$ cat src/rtl/uart_tx.sv
// uart_tx: 8-bit UART transmitter. It sends a start bit, 8 data bits LSB first,
// an optional parity bit and one stop bit. Each bit lasts a runtime-selectable
// number of clock cycles. All frame settings are captured when the byte is
// accepted, so changing the inputs while a frame is being sent has no effect.
//
// state  | meaning
// IDLE   | line high, ready for a byte
// START  | start bit (low) for one bit period
// DATA   | data bits 0..7, LSB first
// PARITY | parity bit, only when enabled at accept
// STOP   | stop bit (high) for one bit period, then back to IDLE

module uart_tx (
    input  logic        clock_i,
    input  logic        reset_i,
    input  logic [7:0]  data_i,
    input  logic        valid_i,
    output logic        ready_o,
    input  logic        parity_bit_i,
    input  logic        parity_even_i,
    input  logic [15:0] clock_divider_i,
    output logic        serial_o
);

    typedef enum logic [2:0] {
        IDLE,
        START,
        DATA,
        PARITY,
        STOP
    } state_t;

    state_t      state;
    logic [7:0]  shift;
    logic        par_en;
    logic        par_val;
    logic [15:0] bit_len;    // bit period minus one, as latched at accept
    logic [15:0] div_cnt;    // cycles left in the current bit, counting down to 0
    logic [2:0]  bit_idx;
    logic [15:0] len_in;
    logic        bit_done;

    // A divider of 0 behaves like 1. The period is stored minus one so that a
    // 16-bit down-counter covers 65535 cycles without wrapping.
    always_comb begin
        len_in = 16'd0;
        if (clock_divider_i != 16'd0)
            len_in = clock_divider_i - 16'd1;
    end

    assign bit_done = (div_cnt == 16'd0);

    // Frame sequencer. serial_o and ready_o are registered here. Reset is
    // checked first, so it aborts a frame and also wins over an accept.
    always_ff @(posedge clock_i) begin
        if (!reset_i) begin
            state    <= IDLE;
            serial_o <= 1'b1;
            ready_o  <= 1'b1;
            shift    <= 8'd0;
            par_en   <= 1'b0;
            par_val  <= 1'b0;
            bit_len  <= 16'd0;
            div_cnt  <= 16'd0;
            bit_idx  <= 3'd0;
        end else begin
            case (state)
                IDLE: begin
                    serial_o <= 1'b1;
                    ready_o  <= 1'b1;
                    if (valid_i) begin
                        state    <= START;
                        serial_o <= 1'b0;
                        ready_o  <= 1'b0;
                        shift    <= data_i;
                        par_en   <= parity_bit_i;
                        par_val  <= parity_even_i ? (^data_i) : ~(^data_i);
                        bit_len  <= len_in;
                        div_cnt  <= len_in;
                        bit_idx  <= 3'd0;
                    end
                end
                START: begin
                    if (bit_done) begin
                        state    <= DATA;
                        serial_o <= shift[0];
                        shift    <= {1'b0, shift[7:1]};
                        bit_idx  <= 3'd0;
                        div_cnt  <= bit_len;
                    end else begin
                        div_cnt <= div_cnt - 16'd1;
                    end
                end
                DATA: begin
                    if (bit_done) begin
                        div_cnt <= bit_len;
                        if (bit_idx == 3'd7) begin
                            if (par_en) begin
                                state    <= PARITY;
                                serial_o <= par_val;
                            end else begin
                                state    <= STOP;
                                serial_o <= 1'b1;
                            end
                        end else begin
                            bit_idx  <= bit_idx + 3'd1;
                            serial_o <= shift[0];
                            shift    <= {1'b0, shift[7:1]};
                        end
                    end else begin
                        div_cnt <= div_cnt - 16'd1;
                    end
                end
                PARITY: begin
                    if (bit_done) begin
                        state    <= STOP;
                        serial_o <= 1'b1;
                        div_cnt  <= bit_len;
                    end else begin
                        div_cnt <= div_cnt - 16'd1;
                    end
                end
                STOP: begin
                    serial_o <= 1'b1;
                    if (bit_done) begin
                        state   <= IDLE;
                        ready_o <= 1'b1;
                    end else begin
                        div_cnt <= div_cnt - 16'd1;
                    end
                end
                default: begin
                    state    <= IDLE;
                    serial_o <= 1'b1;
                    ready_o  <= 1'b1;
                end
            endcase
        end
    end

endmodule

$ cat config.mk
export PLATFORM = asap7
export DESIGN_NAME = uart_tx
export DESIGN_NICKNAME = d
export VERILOG_FILES = /design/src/rtl/uart_tx.sv
export SDC_FILE = /design/constraint.sdc
export NUM_CORES = 1
export LEC_CHECK = 0
export BUFFER_PORTS_ARGS = -buffer_cell BUFx2_ASAP7_75t_R
export CAP_MARGIN = 5
export CORE_MARGIN = 1
export CORE_UTILIZATION = 30
export CORNER = BC
export CTS_CLUSTER_SIZE = 14
export DETAILED_ROUTE_END_ITERATION = 8
export HOLD_SLACK_MARGIN = 10.0
export PLACE_DENSITY_LB_ADDON = 0.25
export SETUP_SLACK_MARGIN = 50.0
export SYNTH_ARGS = -nofsm -noshare
export SYNTH_HDL_FRONTEND = slang
export SYNTH_SLANG_ARGS = --single-unit
export TNS_END_PERCENT = 100
$ cat constraint.sdc
# times in ps, capacitances in fF
create_clock -name clock_i -period 530 [get_ports clock_i]
set_input_delay 79.5 -clock clock_i [delete_from_list [all_inputs] [get_ports clock_i]]
set_output_delay 79.5 -clock clock_i [all_outputs]
set_load 5 [all_outputs]
* Word level (Yosys, flattened, before mapping)
Index checks and enable logic that the tools add are counted.
Storage, ports and cells: register bits after elaboration 50, bits in latches 0, bits in writable memories 0, bits in read-only memories 0, bits of input ports 29, word-level logic and storage cells 71, memories kept 0
Operators by class: add/subtract/negate cells 3, multiply operators 0, divide/modulo/power cells 0, order comparisons 0, eq/ne operators 13, shift-type cells 0, multiplexer cells 31, bitwise operators 2, reductions and logical operators 13
Operators by type and width (count):
- 2-to-1 mux 16 bit | 4
- one-hot mux 16 bit (3 select lines) | 1
- 2-to-1 mux 8 bit | 4
- subtractor 16 x 1 -> 16 bit, second input constant | 2
- 2-to-1 mux 3 bit | 10
- one-hot mux 8 bit (3 select lines) | 1
- logical NOT 16 bit | 1
- inequality test 2 bit, second input constant | 8
- nonzero test 16 bit | 1
- one-hot mux 3 bit (5 select lines) | 1
- one-hot mux 3 bit (3 select lines) | 1
- XOR reduction 8 bit | 1
- 2-to-1 mux 1 bit | 7
- equality test 3 x 2 -> 1 bit, second input constant | 2
- equality test 3 bit, second input constant | 2
- AND reduction 3 bit | 2
- AND reduction 6 bit | 1
- nonzero test 3 bit | 2
- AND reduction 5 bit | 1
- one-hot mux 1 bit (4 select lines) | 1
- AND reduction 2 bit | 2
- adder 3 x 1 -> 3 bit, second input constant | 1
- equality test 3 x 1 -> 1 bit, second input constant | 1
- logical NOT 3 bit | 1
- 3 further kinds | 4

* Depth between registers and ports, before layout
Gate-level depths: netlist of run 1.
depth after elaboration 4, depth in mapped cells 8, gate-level depth less buffers 5

* Least setup slack after synthesis of run 1
Ideal clock, no wire load.
path kind input port to flip-flop, from input port clock_divider_i[3], to register div_cnt[10], library setup time 10.1 ps, arrival 234.4 ps, data required time 519.9 ps, setup slack 285.5 ps, stages on the path 8, buffers on the path 3, cell sequence OR4x1 BUFx3 OR2x2 BUFx6f OA31x2 BUFx6f AO221x1 OA211x2
Between the ends: longest elaborated chain between the ends 4, elaborated cells on any way between the ends 5, those cells by class add/sub (1); mux (3); reduce/logical (1)
Ends and longest elaborated chain:
- start: declaration | RTL line 21 | input logic [15:0] clock_divider_i,
- subtractor 16 x 1 -> 16 bit / nonzero test 16 bit (equally long branches) | RTL line 48, 47
- 2-to-1 mux 16 bit * | RTL line 47 | if (clock_divider_i != 16'd0)
- 2-to-1 mux 16 bit * | RTL line 71 | if (valid_i) begin
- one-hot mux 16 bit (3 select lines) * | RTL line 67 | case (state)
- end signal: assignment | RTL line 79 | div_cnt <= len_in;
- end signal: assignment | RTL line 89 | div_cnt <= bit_len;
- end signal: assignment | RTL line 91 | div_cnt <= div_cnt - 16'd1;
- end: declaration | RTL line 38 | logic [15:0] div_cnt;
Every way passes the cells marked *; elsewhere a longest branch is shown, timed or not. The select of a mux whose other input is x is not followed. A chain may end at the register's enable or synchronous reset.

* Worst setup path in the final report of run 1
from register div_cnt[0], to register div_cnt[9]
Between the ends: longest elaborated chain between the ends 3, elaborated cells on any way between the ends 7, those cells by class add/sub (1); eq/ne (1); mux (3); reduce/logical (2)
Ends and longest elaborated chain (RTL line):
- subtractor 16 x 1 -> 16 bit / logical NOT 16 bit (equally long branches)
- 2-to-1 mux 16 bit (tied with other cells) | 84, 95, 115
- one-hot mux 16 bit (3 select lines) / AND reduction 3 bit (equally long branches)
Parallel ways exist; a longest one is shown, timed or not. The select of a mux whose other input is x is not followed.

==> results of run 1 <==
==> layout make-up <==
| class | instances | area (µm²) |
|---|---|---|
| Multi-Input combinational cell | 287 | 34.7 |
| Sequential cell | 50 | 14.6 |
| Tap cell | 98 | 2.86 |
| Clock buffer | 7 | 0.977 |
| Inverter | 33 | 1.44 |
| Fill cell | 820 | 120 |
| Timing Repair Buffer | 31 | 2.27 |
| Clock inverter | 1 | 0.0729 |
==> metal layers <==
| metal | GRT usage (%) | wire length (µm) | vias up |
|---|---|---|---|
| M4 | 1.58 | 67 | 27 |
| M1 | - | - | 1472 |
| M5 | 1.58 | 28 | 0 |
| M2 | 13.5 | 468 | 2072 |
| M3 | 11.6 | 528 | 149 |
| M7 | 0 | 0 | - |
| M6 | 0 | 0 | 0 |
==> logic make-up (layout without fill, tap and decap cells) <==
logic type      count (synthesis)  count (layout)  synth area share [%]
xor+xnor                       31              31                  9.27
buf+inv                        65              72                  8.05
flops                          50              50                  27.2
simple gates                  133             133                  25.5
compound gates                123             123                  30.0
==> how the worst max path moves through the flow <==
stage	from	endpoint	cells past startpoint
finish	div_cnt[0]$_SDFFE_PN0P_	div_cnt[9]$_SDFFE_PN0P_	5
CTS	div_cnt[0]$_SDFFE_PN0P_	div_cnt[1]$_SDFFE_PN0P_	5
detailed placement	clock_divider_i[0]	bit_len[13]$_SDFFE_PN0P_	6
floorplan	clock_divider_i[3]	div_cnt[10]$_SDFFE_PN0P_	8
global route	div_cnt[0]$_SDFFE_PN0P_	div_cnt[9]$_SDFFE_PN0P_	5
global placement	clock_divider_i[0]	bit_len[13]$_SDFFE_PN0P_	6
==> critical path, cell delays in order (launching register included) <==
cell and delay [ps]:
DFFHQNx1 57, AND4x1 60, AND5x2 45, OA21x2 48, AO221x1 28, OA211x2 19
==> metrics by stage <==
step | setup WS [ps] | utilization [%] | hold slack [ps]
2_1_floorplan | 286 | - | 38.6
3_3_place_gp | 237 | 31.7 | 39.9
3_5_place_dp | 234 | 31.7 | 39.9
4_1_cts | 255 | 32.3 | 40.9
5_1_grt | 242 | 32.3 | 42.4
6_report | 251 | 32.3 | 40.1
==> Yosys cell counts, types with 11 or more instances <==
master    instances
OA211x2          20
INVx1            33
OR3x1            12
AO221x1          12
AO22x1           13
AND2x2           23
OR2x2            11
DFFHQNx1         50
OAI21x1          18
OA21x2           22
BUFx2            21
XNOR2x2          30
NAND2x1          19
AND3x1           27
==> power groups by stage <==
stage / sequential (W) / clock [W] / combinational, W
after floorplan: 0.000261 / 0 / 0.000489
after global routing: 0.000275 / 0.000105 / 0.000522
after global placement: 0.000277 / 0 / 0.000497
after detailed placement: 0.000277 / 0 / 0.000498
final: 0.000272 / 0.0000980 / 0.000499
after CTS: 0.000271 / 0.000101 / 0.000500
==> flip-flops by register name (all words and copies together) (netlist names) <==
register / cells
bit_idx: 3
bit_len: 16
div_cnt: 16
par_en: 1
par_val: 1
ready_o: 1
serial_o: 1
shift: 8
state: 3
==> summary.md, run 1 <==
| Metric | Value |
|---|---|
| Status | `completed` |
| Hold-fix buffers at CTS | `0` |
| FF-to-FF End | `div_cnt[9]$_SDFFE_PN0P_` |
| Setup CP Type | `reg -> reg` |
| Synthesized area per cell | `0.133 µm²` |
| Fin area | `56.9 µm²` |
| Final Hold Fails | `0` |
| Row Count | `49` |
| Fin. max-slew vios | `0` |
| Antenna Nets Post-Route | `0` |
| Layout area overhead | `6.17%` |
| Most used flip-flop cell after synthesis | `DFFHQNx1` |
| Fin crit share | `52.7%` |
| First DRT Iteration DRCs | `108` |
| Max-Cap Viols | `0` |
| Post-CTS Resized | `0` |
| # DRC | `0` |
| R2R Path Start | `div_cnt[0]$_SDFFE_PN0P_` |
| First-pass GRT wire length | `1710 µm` |
| WL/cell | `2.15 µm` |
| Layout Cells excl Fill | `507` |
| Setup violators final | `0` |
| Comb pwr share | `57.4%` |
| Synth Register Bits | `50` |
| Hold Path End | `shift[6]$_SDFFE_PN0P_` |
| # IOs | `31` |
| Clock latency at the later pin of the worst-skew pair | `45 ps` |
| Max-slew headroom | `61.9%` |
| Max Clk Rate | `3.58 GHz` |
| CP Capture Type | `flop` |
| Aggregate global-route resource usage | `5.82%` |
| DRT Pass-1 Iters | `4` |
| Worst-path fanout max | `24` |
| Largest net degree at the start of global routing | `45` |
| Crit path DAT | `317 ps` |
| Largest area contributor in the netlist | `DFFHQNx1` |
| Drt total wl | `1090 µm` |
| Worst hold path stage count | `1` |
| Hold path start | `shift[6]$_SDFFE_PN0P_` |
| Die height | `15.4 µm` |
| Post-placement cell area | `55.9 µm²` |
| Final Power | `0.000869 W` |
| Post-Syn Nets | `431` |
| Internal Power | `0.000524 W` |
| Fin crit period | `279 ps` |
| Ys Warns | `1` |
| Required time worst endpoint | `568 ps` |
| Clock share of power | `11.3%` |
| Vias | `3720` |
| Port Buffers | `30` |
| H-tree levels | `2` |
| Most frequent cells in the layout | `DFFHQNx1 (50), INVx1 (33), XNOR2x2 (30), BUFx2 (30), AND3x1 (27)` |
| Diodes inserted | `0` |
| Seq pwr share | `31.3%` |
| Nets | `437` |
| Die W | `15.4 µm` |
| Root buf cell | `BUFx4` |
| Post-synth top area share | `27.2%` |
| Share of layout cells above drive strength 1 | `41.1%` |
| Vias in the first global route | `3455` |
| Initial Util | `30.4%` |
| Post-CTS Repair Setup Buffers | `0` |
| Full die area | `236 µm²` |
| Worst-path clk slew | `22 ps` |
| Worst Max-Slew Pin Slew | `122 ps` |
| R2r worst-path depth | `5` |
| Mapped cell area | `53.6 µm²` |
| Unrepaired setup endpoints after global routing | `false` |
| Leak Pwr | `34.2 nW` |
| Unique masters post-synth | `37` |
| CTS Buffer Depth | `2` |
| R2r setup slk | `251 ps` |
| Clock Skews | `3.23 ps` |
| Largest cells by area after synthesis | `DFFHQNx1 (27%), XNOR2x2 (9.0%), AND3x1 (4.4%), OA211x2 (4.4%), OA21x2 (4.2%)` |
| Post-DP HPWL | `748 µm` |
| Inst Count DP | `499` |
| Clock sinks | `50` |
| Crit path launch type | `flop` |
| Sum Neg Setup Slack | `0 ps` |
| Clock buffer count from CTS | `5` |
| Vias per cell | `7.34` |
| NetSw | `0.000344 W` |
| Core box area | `176 µm²` |
| Ys async rst share | `0%` |
| Grt ovf | `0` |
| Switching share of power | `39.6%` |
| Routability cong. | `0.531` |
| Peak VDD IR | `2670 µV` |
| Synth Instances | `402` |
| Clock tree from TritonCTS | `done` |
| Commonest non-fill, non-tap cell in the layout | `DFFHQNx1` |
| Worst Hold Class | `reg -> reg` |
| Post-synthesis sequential area ratio | `27.2%` |
| Pwr/cell area | `15300 nW/µm²` |
Note: power is estimated with default switching activity, not from simulation.
==> run 2, diff against run 1 <==
==> constraint.sdc (replaced) <==
# times in ps, capacitances in fF
create_clock -name clock_i -period 240 [get_ports clock_i]
set_input_delay 36 -clock clock_i [delete_from_list [all_inputs] [get_ports clock_i]]
set_output_delay 36 -clock clock_i [all_outputs]
set_load 5 [all_outputs]
==> summary.md, run 2 (synthesis gave the netlist of run 1 again) <==
| Metric | Value |
|---|---|
| Worst-path clk slew | `22 ps (about the same)` |
| Largest net degree at the start of global routing | `35 (-22%)` |
| First-pass GRT wire length | `1930 µm (+13%)` |
| Die height | `15.4 µm (unchanged)` |
| Clock tree from TritonCTS | `done` |
| Share of layout cells above drive strength 1 | `51.5% (+10 points)` |
| Commonest non-fill, non-tap cell in the layout | `DFFHQNx1` |
| Setup CP Type | `reg -> reg` |
| Clock buffer count from CTS | `5 (unchanged)` |
| Max Clk Rate | `4.85 GHz (+36%)` |
| Slowest-stage cell, CP | `DFFHQNx1` |
| Comb pwr share | `66.3% (+8.9 points)` |
| CTS Buffer Depth | `2 (unchanged)` |
| Crit path largest cell delay | `42 ps (-18 ps)` |
| Port Buffers | `30 (unchanged)` |
| # IOs | `31 (unchanged)` |
| Detailed-routed wire length on M3 | `576 µm (+9.1%)` |
| H-tree levels | `2 (unchanged)` |
| Clock sinks | `50 (unchanged)` |
| Util after Layout | `36.4% (+4.1 points)` |
| Fin. max-slew vios | `0 (unchanged)` |
| DRT Pass-1 Iters | `4 (unchanged)` |
| Clock Skews | `3.14 ps (-0.0857 ps)` |
| Diodes inserted | `0 (unchanged)` |
| Seq pwr share | `24.7% (-6.6 points)` |
| Max-slew headroom | `72.2% (+10 points)` |
| First DRT Iteration DRCs | `78 (-28%)` |
| Clock latency at the later pin of the worst-skew pair | `45 ps (about the same)` |
| Drt total wl | `1220 µm (+12%)` |
| Nets | `498 (+14%)` |
| Worst Max-Slew Pin Slew | `89.1 ps (-32.8 ps)` |
| Pwr/cell area | `34600 nW/µm² (+130%)` |
| Pre-CTS setup slack | `14.1 ps (-220 ps)` |
| Switching share of power | `38.7% (-0.97 points)` |
| CP Capture Type | `flop` |
| Vias | `4014 (+7.9%)` |
| Fin crit period | `206 ps (-73.2 ps)` |
| Max-Cap Viols | `0 (unchanged)` |
| Crit path DAT | `244 ps (-73 ps)` |
| Core box area | `176 µm² (unchanged)` |
| Clock share of power | `9.0% (-2.3 points)` |
| Aggregate global-route resource usage | `6.55% (+0.73 points)` |
| PnR worst setup slack | `34.0 ps (-217 ps)` |
| Routability cong. | `0.532 (+0.15%)` |
| M2 WL | `542 µm (+16%)` |
| Critical-path cell list | `AND4x1 > AND5x2 > BUFx6f > AO21x2 > BUFx6f > AND3x1 > OA221x2` |
| Setup violators final | `0 (unchanged)` |
| Worst Hold Class | `in -> reg` |
| Unrepaired setup endpoints after global routing | `true` |
| Row Count | `49 (unchanged)` |
| WL/cell | `2.15 µm (about the same)` |
| Internal Power | `0.00136 W (+160%)` |
| Vias per cell | `7.07 (-3.7%)` |
| M4 wire length | `79 µm (+18%)` |
| Largest registers | `bit_len: 16 flops, div_cnt: 16 flops, shift: 8 flops` |
| Status | `completed` |
| Worst-path fanout max | `6 (-75%)` |
| NetSw | `0.000857 W (+150%)` |
| Initial Util | `30.4% (unchanged)` |
| Leak Pwr | `41.8 nW (+22%)` |
| CP most frequent cell | `BUFx6f` |
| Antenna Nets Post-Route | `0 (unchanged)` |
| Layout area overhead | `19.7%` |
| Post-DP HPWL | `838 µm (+12%)` |
| Peak VDD IR | `7450 µV (+180%)` |
| Vias in the first global route | `3789 (+9.7%)` |
| Sum Neg Setup Slack | `0 ps (unchanged)` |
| R2r setup slk | `34 ps (-217 ps)` |
| Root buf cell | `BUFx4` |
| Fillers | `818 (-0.24%)` |
| Final Hold Fails | `0 (unchanged)` |
| Grt ovf | `0 (unchanged)` |
| # DRC | `0 (unchanged)` |
| Required time worst endpoint | `278 ps (-290 ps)` |
| Crit path launch type | `flop` |
| Full die area | `236 µm² (unchanged)` |
| Final hold slack | `17.6 ps (-22.5 ps)` |
| Most frequent cells in the layout | `DFFHQNx1 (47), BUFx3 (44), INVx1 (32), BUFx2 (32), XNOR2x2 (30)` |
| Die W | `15.4 µm (unchanged)` |
| Fin crit share | `85.8% (+33 points)` |
run 2: changes by cell type in the layout (fill, tap and decap cells not counted), moves of 3 or more:
cell / before / now
NAND2x1: 19 / 16
NAND2x2: 1 / 4
AND5x2: 6 / 9
BUFx6f: 0 / 14
BUFx3: 1 / 44
AO22x2: 0 / 3
DFFHQNx1: 50 / 47
DFFHQNx2: 0 / 3
AO22x1: 13 / 10
run 2: final timing paths:
| check | from | cells past startpoint | endpoint |
|---|---|---|---|
| hold reg to reg | shift[3]$_SDFFE_PN0P_ | 1 | shift[3]$_SDFFE_PN0P_ |
| setup reg to reg | div_cnt[6]$_SDFFE_PN0P_ | 7 | bit_idx[1]$_SDFFE_PN0P_ |
| setup / recovery | div_cnt[6]$_SDFFE_PN0P_ | 7 | bit_idx[1]$_SDFFE_PN0P_ |
| hold / removal | reset_i | 3 | serial_o$_SDFFE_PN1P_ |
run 2: cell type report:
| class | instances | area [µm²] | area share (%) |
|---|---|---|---|
| flip-flops and latches | 50 | 14.6 | 22.8 |
| repair buffers | 89 | 8.15 | 12.7 |
| clock buffers | 8 | 0.933 | 1.45 |
| inverters | 33 | 1.46 | 2.27 |
| well taps | 98 | 2.86 | 4.45 |
| multi-input cells | 290 | 36.1 | 56.3 |
run 2: metrics by stage:
stage / cells / area [µm²] / total power, W
finish: 568 / 64.2 / 0.00222
global route: 568 / 64.2 / 0.00230
CTS: 563 / 63.3 / 0.00218
detailed placement: 532 / 59.3 / 0.00186
global placement: 532 / 59.3 / 0.00185
floorplan: 402 / 54.1 / 0.00168
run 2: routing by layer:
metal / share of wire, % / vias to the layer above / GRT usage (%)
M7: 0 / - / 0
M6: 0 / 0 / 0
M5: 2.1 / 0 / 1.59
M4: 6.5 / 27 / 1.93
M3: 47 / 148 / 12.4
M2: 44 / 2238 / 16.0
M1: - / 1601 / -
run 2: timing repair:
action	4_1_cts	5_1_grt
cloned	3	1
setup buffers	19	4
endpoints found under the hold margin	1	0
pin swaps	10	12
hold buffers	1	0
gates resized for setup	19	5
endpoints found under the setup margin	31	31
run 2: critical path, delay by kind of cell, from the launching register on:
kind            cells  cell delay, ps
buf+inv             2              32
compound gates      2              38
simple gates        3              83
flops               1              42
run 2: power by group through the flow:
stage | Combinational (W) | Sequential [W] | Clock, W
6_report | 0.00147 | 0.000548 | 0.000199
3_3_place_gp | 0.00129 | 0.000568 | 0
4_1_cts | 0.00143 | 0.000549 | 0.000204
2_1_floorplan | 0.00110 | 0.000579 | 0
3_5_place_dp | 0.00129 | 0.000567 | 0
5_1_grt | 0.00153 | 0.000554 | 0.000213
==> run 3, diff against run 2 <==
--- a/config.mk
+++ b/config.mk
@@ -5,6 +5,7 @@
 export SDC_FILE = /design/constraint.sdc
 export NUM_CORES = 1
 export LEC_CHECK = 0
+export ABC_AREA = 1
 export BUFFER_PORTS_ARGS = -buffer_cell BUFx2_ASAP7_75t_R
 export CAP_MARGIN = 5
 export CORE_MARGIN = 1
==> summary.md, run 3 <==
| Metric | Value |
|---|---|
| Worst Hold Class | `in -> reg` |
| Clock latency at the later pin of the worst-skew pair | `45 ps (about the same)` |
| Sum Neg Setup Slack | `0 ps (unchanged)` |
| Crit path largest cell delay | `49 ps (+7 ps)` |
| Largest cells by area after synthesis | `DFFHQNx1 (27%), AOI21x1 (14%), NOR2x1 (12%), OAI21x1 (8.3%), NAND2x1 (7.6%)` |
| Slowest-stage cell, CP | `DFFHQNx2` |
| Fin. max-slew vios | `0 (unchanged)` |
| Aggregate global-route resource usage | `5.75% (-0.80 points)` |
| DRT Pass-1 Iters | `3 (-1)` |
| Fin crit share | `79.5% (-6.3 points)` |
| Clock tree from TritonCTS | `done` |
| Synth cell count leaders | `NOR2x1 (73), AOI21x1 (66), INVx1 (62)` |
| Ys async rst share | `0% (unchanged)` |
| Buffers & Inverters on Critical Path | `2 (unchanged)` |
| PnR worst setup slack | `49.2 ps (+15.2 ps)` |
| Util after Layout | `37.3% (+0.94 points)` |
| Crit path launch type | `flop` |
| Commonest non-fill, non-tap cell in the layout | `NOR2x1` |
| Setup CP Type | `reg -> reg` |
| Most frequent cells in the layout | `NOR2x1 (69), AOI21x1 (66), INVx1 (57)` |
| M2 WL | `466 µm (-14%)` |
| Drt total wl | `1080 µm (-11%)` |
| Full die area | `241 µm² (+2.2%)` |
| Initial Util | `30.8% (+0.39 points)` |
| R2r worst-path depth | `9 (+2)` |
| Hold Path End | `bit_len[15]$_SDFFE_PN0P_` |
| Status | `completed` |
| Detailed-routed wire length on M3 | `541 µm (-6.1%)` |
| Critical-path cell list | `NAND2x2 > NOR2x1 > NAND2x2 > OAI21x1 > AOI21x1 > BUFx6f > BUFx6f > OAI21x1 > AOI21x1` |
| Fillers | `887 (+8.4%)` |
| Unique masters post-synth | `28 (-24%)` |
| Max Clk Rate | `5.24 GHz (+8.0%)` |
| FF-to-FF End | `div_cnt[1]$_SDFFE_PN0P_` |
| Row Count | `49 (unchanged)` |
| Crit path DAT | `226 ps (-18 ps)` |
| Top-count cell post-synth | `NOR2x1` |
| Grt ovf | `0 (unchanged)` |
| Synth Instances | `472 (+17%)` |
| H-tree levels | `2 (unchanged)` |
| Cell count along the critical path | `9 (+2)` |
| Largest area contributor in the netlist | `DFFHQNx1` |
| Peak VDD IR | `8940 µV (+20%)` |
| Vias per cell | `5.97 (-16%)` |
| Clock sinks | `50 (unchanged)` |
| Final Hold Fails | `0 (unchanged)` |
| Max-slew headroom | `71.0% (-1.2 points)` |
| Post-synth top area share | `26.5% (-0.66 points)` |
| Core box area | `179 µm² (+1.2%)` |
| Leak Pwr | `41.1 nW (-1.7%)` |
| R2r setup slk | `49 ps (+15 ps)` |
| Unrepaired setup endpoints after global routing | `true` |
| # DRC | `0 (unchanged)` |
| M4 wire length | `48 µm (-39%)` |
| Hold path start | `clock_divider_i[15]` |
| Layout Cells excl Fill | `647 (+14%)` |
| Layout area overhead | `21.2%` |
| Vias in the first global route | `3870 (+2.1%)` |
| Fin crit period | `191 ps (-15.2 ps)` |
| Largest net degree at the start of global routing | `28 (-20%)` |
| Worst-path fanout max | `7 (+1)` |
| R2R Path Start | `div_cnt[4]$_SDFFE_PN0P_` |
| Mapped cell area | `55.0 µm² (+2.5%)` |
| Worst hold path stage count | `3 (unchanged)` |
| Worst Max-Slew Pin Slew | `92.8 ps (+3.70 ps)` |
| Largest registers | `bit_len: 16 flops, div_cnt: 16 flops, shift: 8 flops` |
| Die height | `15.5 µm (+1.1%)` |
| Worst-path clk slew | `22 ps (about the same)` |
| Diodes inserted | `0 (unchanged)` |
| Crit path max-delay family | `flip-flops` |
| Post-Syn Nets | `501 (+16%)` |
| CTS Buffer Depth | `2 (unchanged)` |
| CP Capture Type | `flop` |
| Routability cong. | `0.563 (+5.9%)` |
| Port Buffers | `30 (unchanged)` |
| Share of layout cells above drive strength 1 | `34.4% (-17 points)` |
| Clock buffer count from CTS | `5 (unchanged)` |
| Die W | `15.5 µm (+1.1%)` |
| First DRT Iteration DRCs | `31 (-60%)` |
| Final Power | `0.00314 W (+42%)` |
| Antenna Nets Post-Route | `0 (unchanged)` |
| Setup violators final | `0 (unchanged)` |
| First-pass GRT wire length | `1830 µm (-5.0%)` |
| Most used flip-flop cell after synthesis | `DFFHQNx1` |
| WL/cell | `1.68 µm (-22%)` |
| Max-Cap Viols | `0 (unchanged)` |
| Pwr/cell area | `47200 nW/µm² (+36%)` |
| Pre-CTS setup slack | `21.6 ps (+7.49 ps)` |
| Clock Skews | `3.03 ps (-0.107 ps)` |
| # IOs | `31 (unchanged)` |
| Post-synthesis sequential area ratio | `26.5% (-0.66 points)` |
| Nets | `577 (+16%)` |
| Root buf cell | `BUFx4` |
| Synth Register Bits | `50 (unchanged)` |
| Ys Warns | `1 (unchanged)` |
| Synthesized area per cell | `0.116 µm² (-13%)` |
| Required time worst endpoint | `275 ps (-2 ps)` |
| Post-DP HPWL | `814 µm (-2.9%)` |
| Inst Count DP | `595 (+12%)` |
| Vias | `3862 (-3.8%)` |
-- run 3: cell types whose count changed in the layout (fill, tap and decap cells not counted), moves of 16 or more --
cell	change
OAI21x1	+20
NAND2x1	+27
NOR2x1	+59
XNOR2x2	-28
AND3x1	-22
AO21x1	+18
INVx1	+25
XOR2x2	+16
AOI21x1	+62
OA211x2	-20
-- run 3: layer usage --
| layer | GRT usage [%] | vias up | part of all wire, % |
|---|---|---|---|
| M1 | - | 1670 | - |
| M6 | 0 | 0 | 0 |
| M4 | 1.05 | 22 | 4.4 |
| M3 | 11.8 | 106 | 50 |
| M7 | 0 | - | 0 |
| M2 | 13.3 | 2064 | 43 |
| M5 | 1.68 | 0 | 2.6 |
-- run 3: power by group --
group	total [W]	switching [W]	internal, W
combinational	0.00219	0.00121	0.000987
sequential	0.000669	0.000110	0.000560
clock	0.000278	0.000115	0.000163
total	0.00314	0.00143	0.00171
-- run 3: stage by stage --
stage / cell area [µm²] / hold WS (ps)
2_1_floorplan: 55.5 / 35.1
6_report: 66.6 / 11.3
3_5_place_dp: 60.1 / 36.8
3_3_place_gp: 60.1 / 36.3
4_1_cts: 65.5 / 11.2
5_1_grt: 66.6 / 11.7
-- run 3: worst register-to-register path, delay by kind of cell, from the launching register on --
family | cells | stage delay [ps]
DFF | 1 | 49
AOI/OAI and AO/OA | 4 | 48
and+or+nand+nor | 3 | 49
buffers and inverters | 2 | 37
-- run 3: layout make-up --
| class | count | area [µm²] | share of cell area [%] |
|---|---|---|---|
| timing repair inverter | 1 | 0.0729 | 0.109 |
| clock inverter | 1 | 0.0729 | 0.109 |
| multi-input combinational | 340 | 36.7 | 55.0 |
| sequential | 50 | 14.7 | 22.1 |
| timing repair buffer | 86 | 7.87 | 11.8 |
| clock buffer | 7 | 1.39 | 2.08 |
| tap | 98 | 2.86 | 4.29 |
| inverter | 64 | 3.00 | 4.51 |
-- run 3: worst max-delay path by stage --
stage | startpoint | to | slack [ps]
2_1_floorplan | div_cnt[5]$_SDFFE_PN0P_ | div_cnt[12]$_SDFFE_PN0P_ | 28
6_report | div_cnt[4]$_SDFFE_PN0P_ | div_cnt[1]$_SDFFE_PN0P_ | 49
4_1_cts | div_cnt[3]$_SDFFE_PN0P_ | div_cnt[7]$_SDFFE_PN0P_ | 48
3_3_place_gp | div_cnt[0]$_SDFFE_PN0P_ | div_cnt[1]$_SDFFE_PN0P_ | 25
3_5_place_dp | div_cnt[0]$_SDFFE_PN0P_ | div_cnt[4]$_SDFFE_PN0P_ | 22
5_1_grt | div_cnt[2]$_SDFFE_PN0P_ | div_cnt[7]$_SDFFE_PN0P_ | 41
-- run 3: cell families after synthesis --
kind of cell	after synthesis	share of synthesized area, %
XOR/XNOR	19	5.55
AO/OA/AOI/OAI	165	33.5
AND/OR/NAND/NOR	156	26.4
flip-flops	50	26.5
buffers and inverters	82	8.07
-- run 3: timing repair --
| action | 4_1_cts | 5_1_grt |
|---|---|---|
| resized for setup | 34 | 9 |
| setup buffers | 27 | 10 |
| gates cloned | 6 | 0 |
| pin swaps | 17 | 13 |
| hold endpoints to repair | 1 | 0 |
| hold buffers | 1 | 0 |
| endpoints found under the setup margin | 31 | 40 |
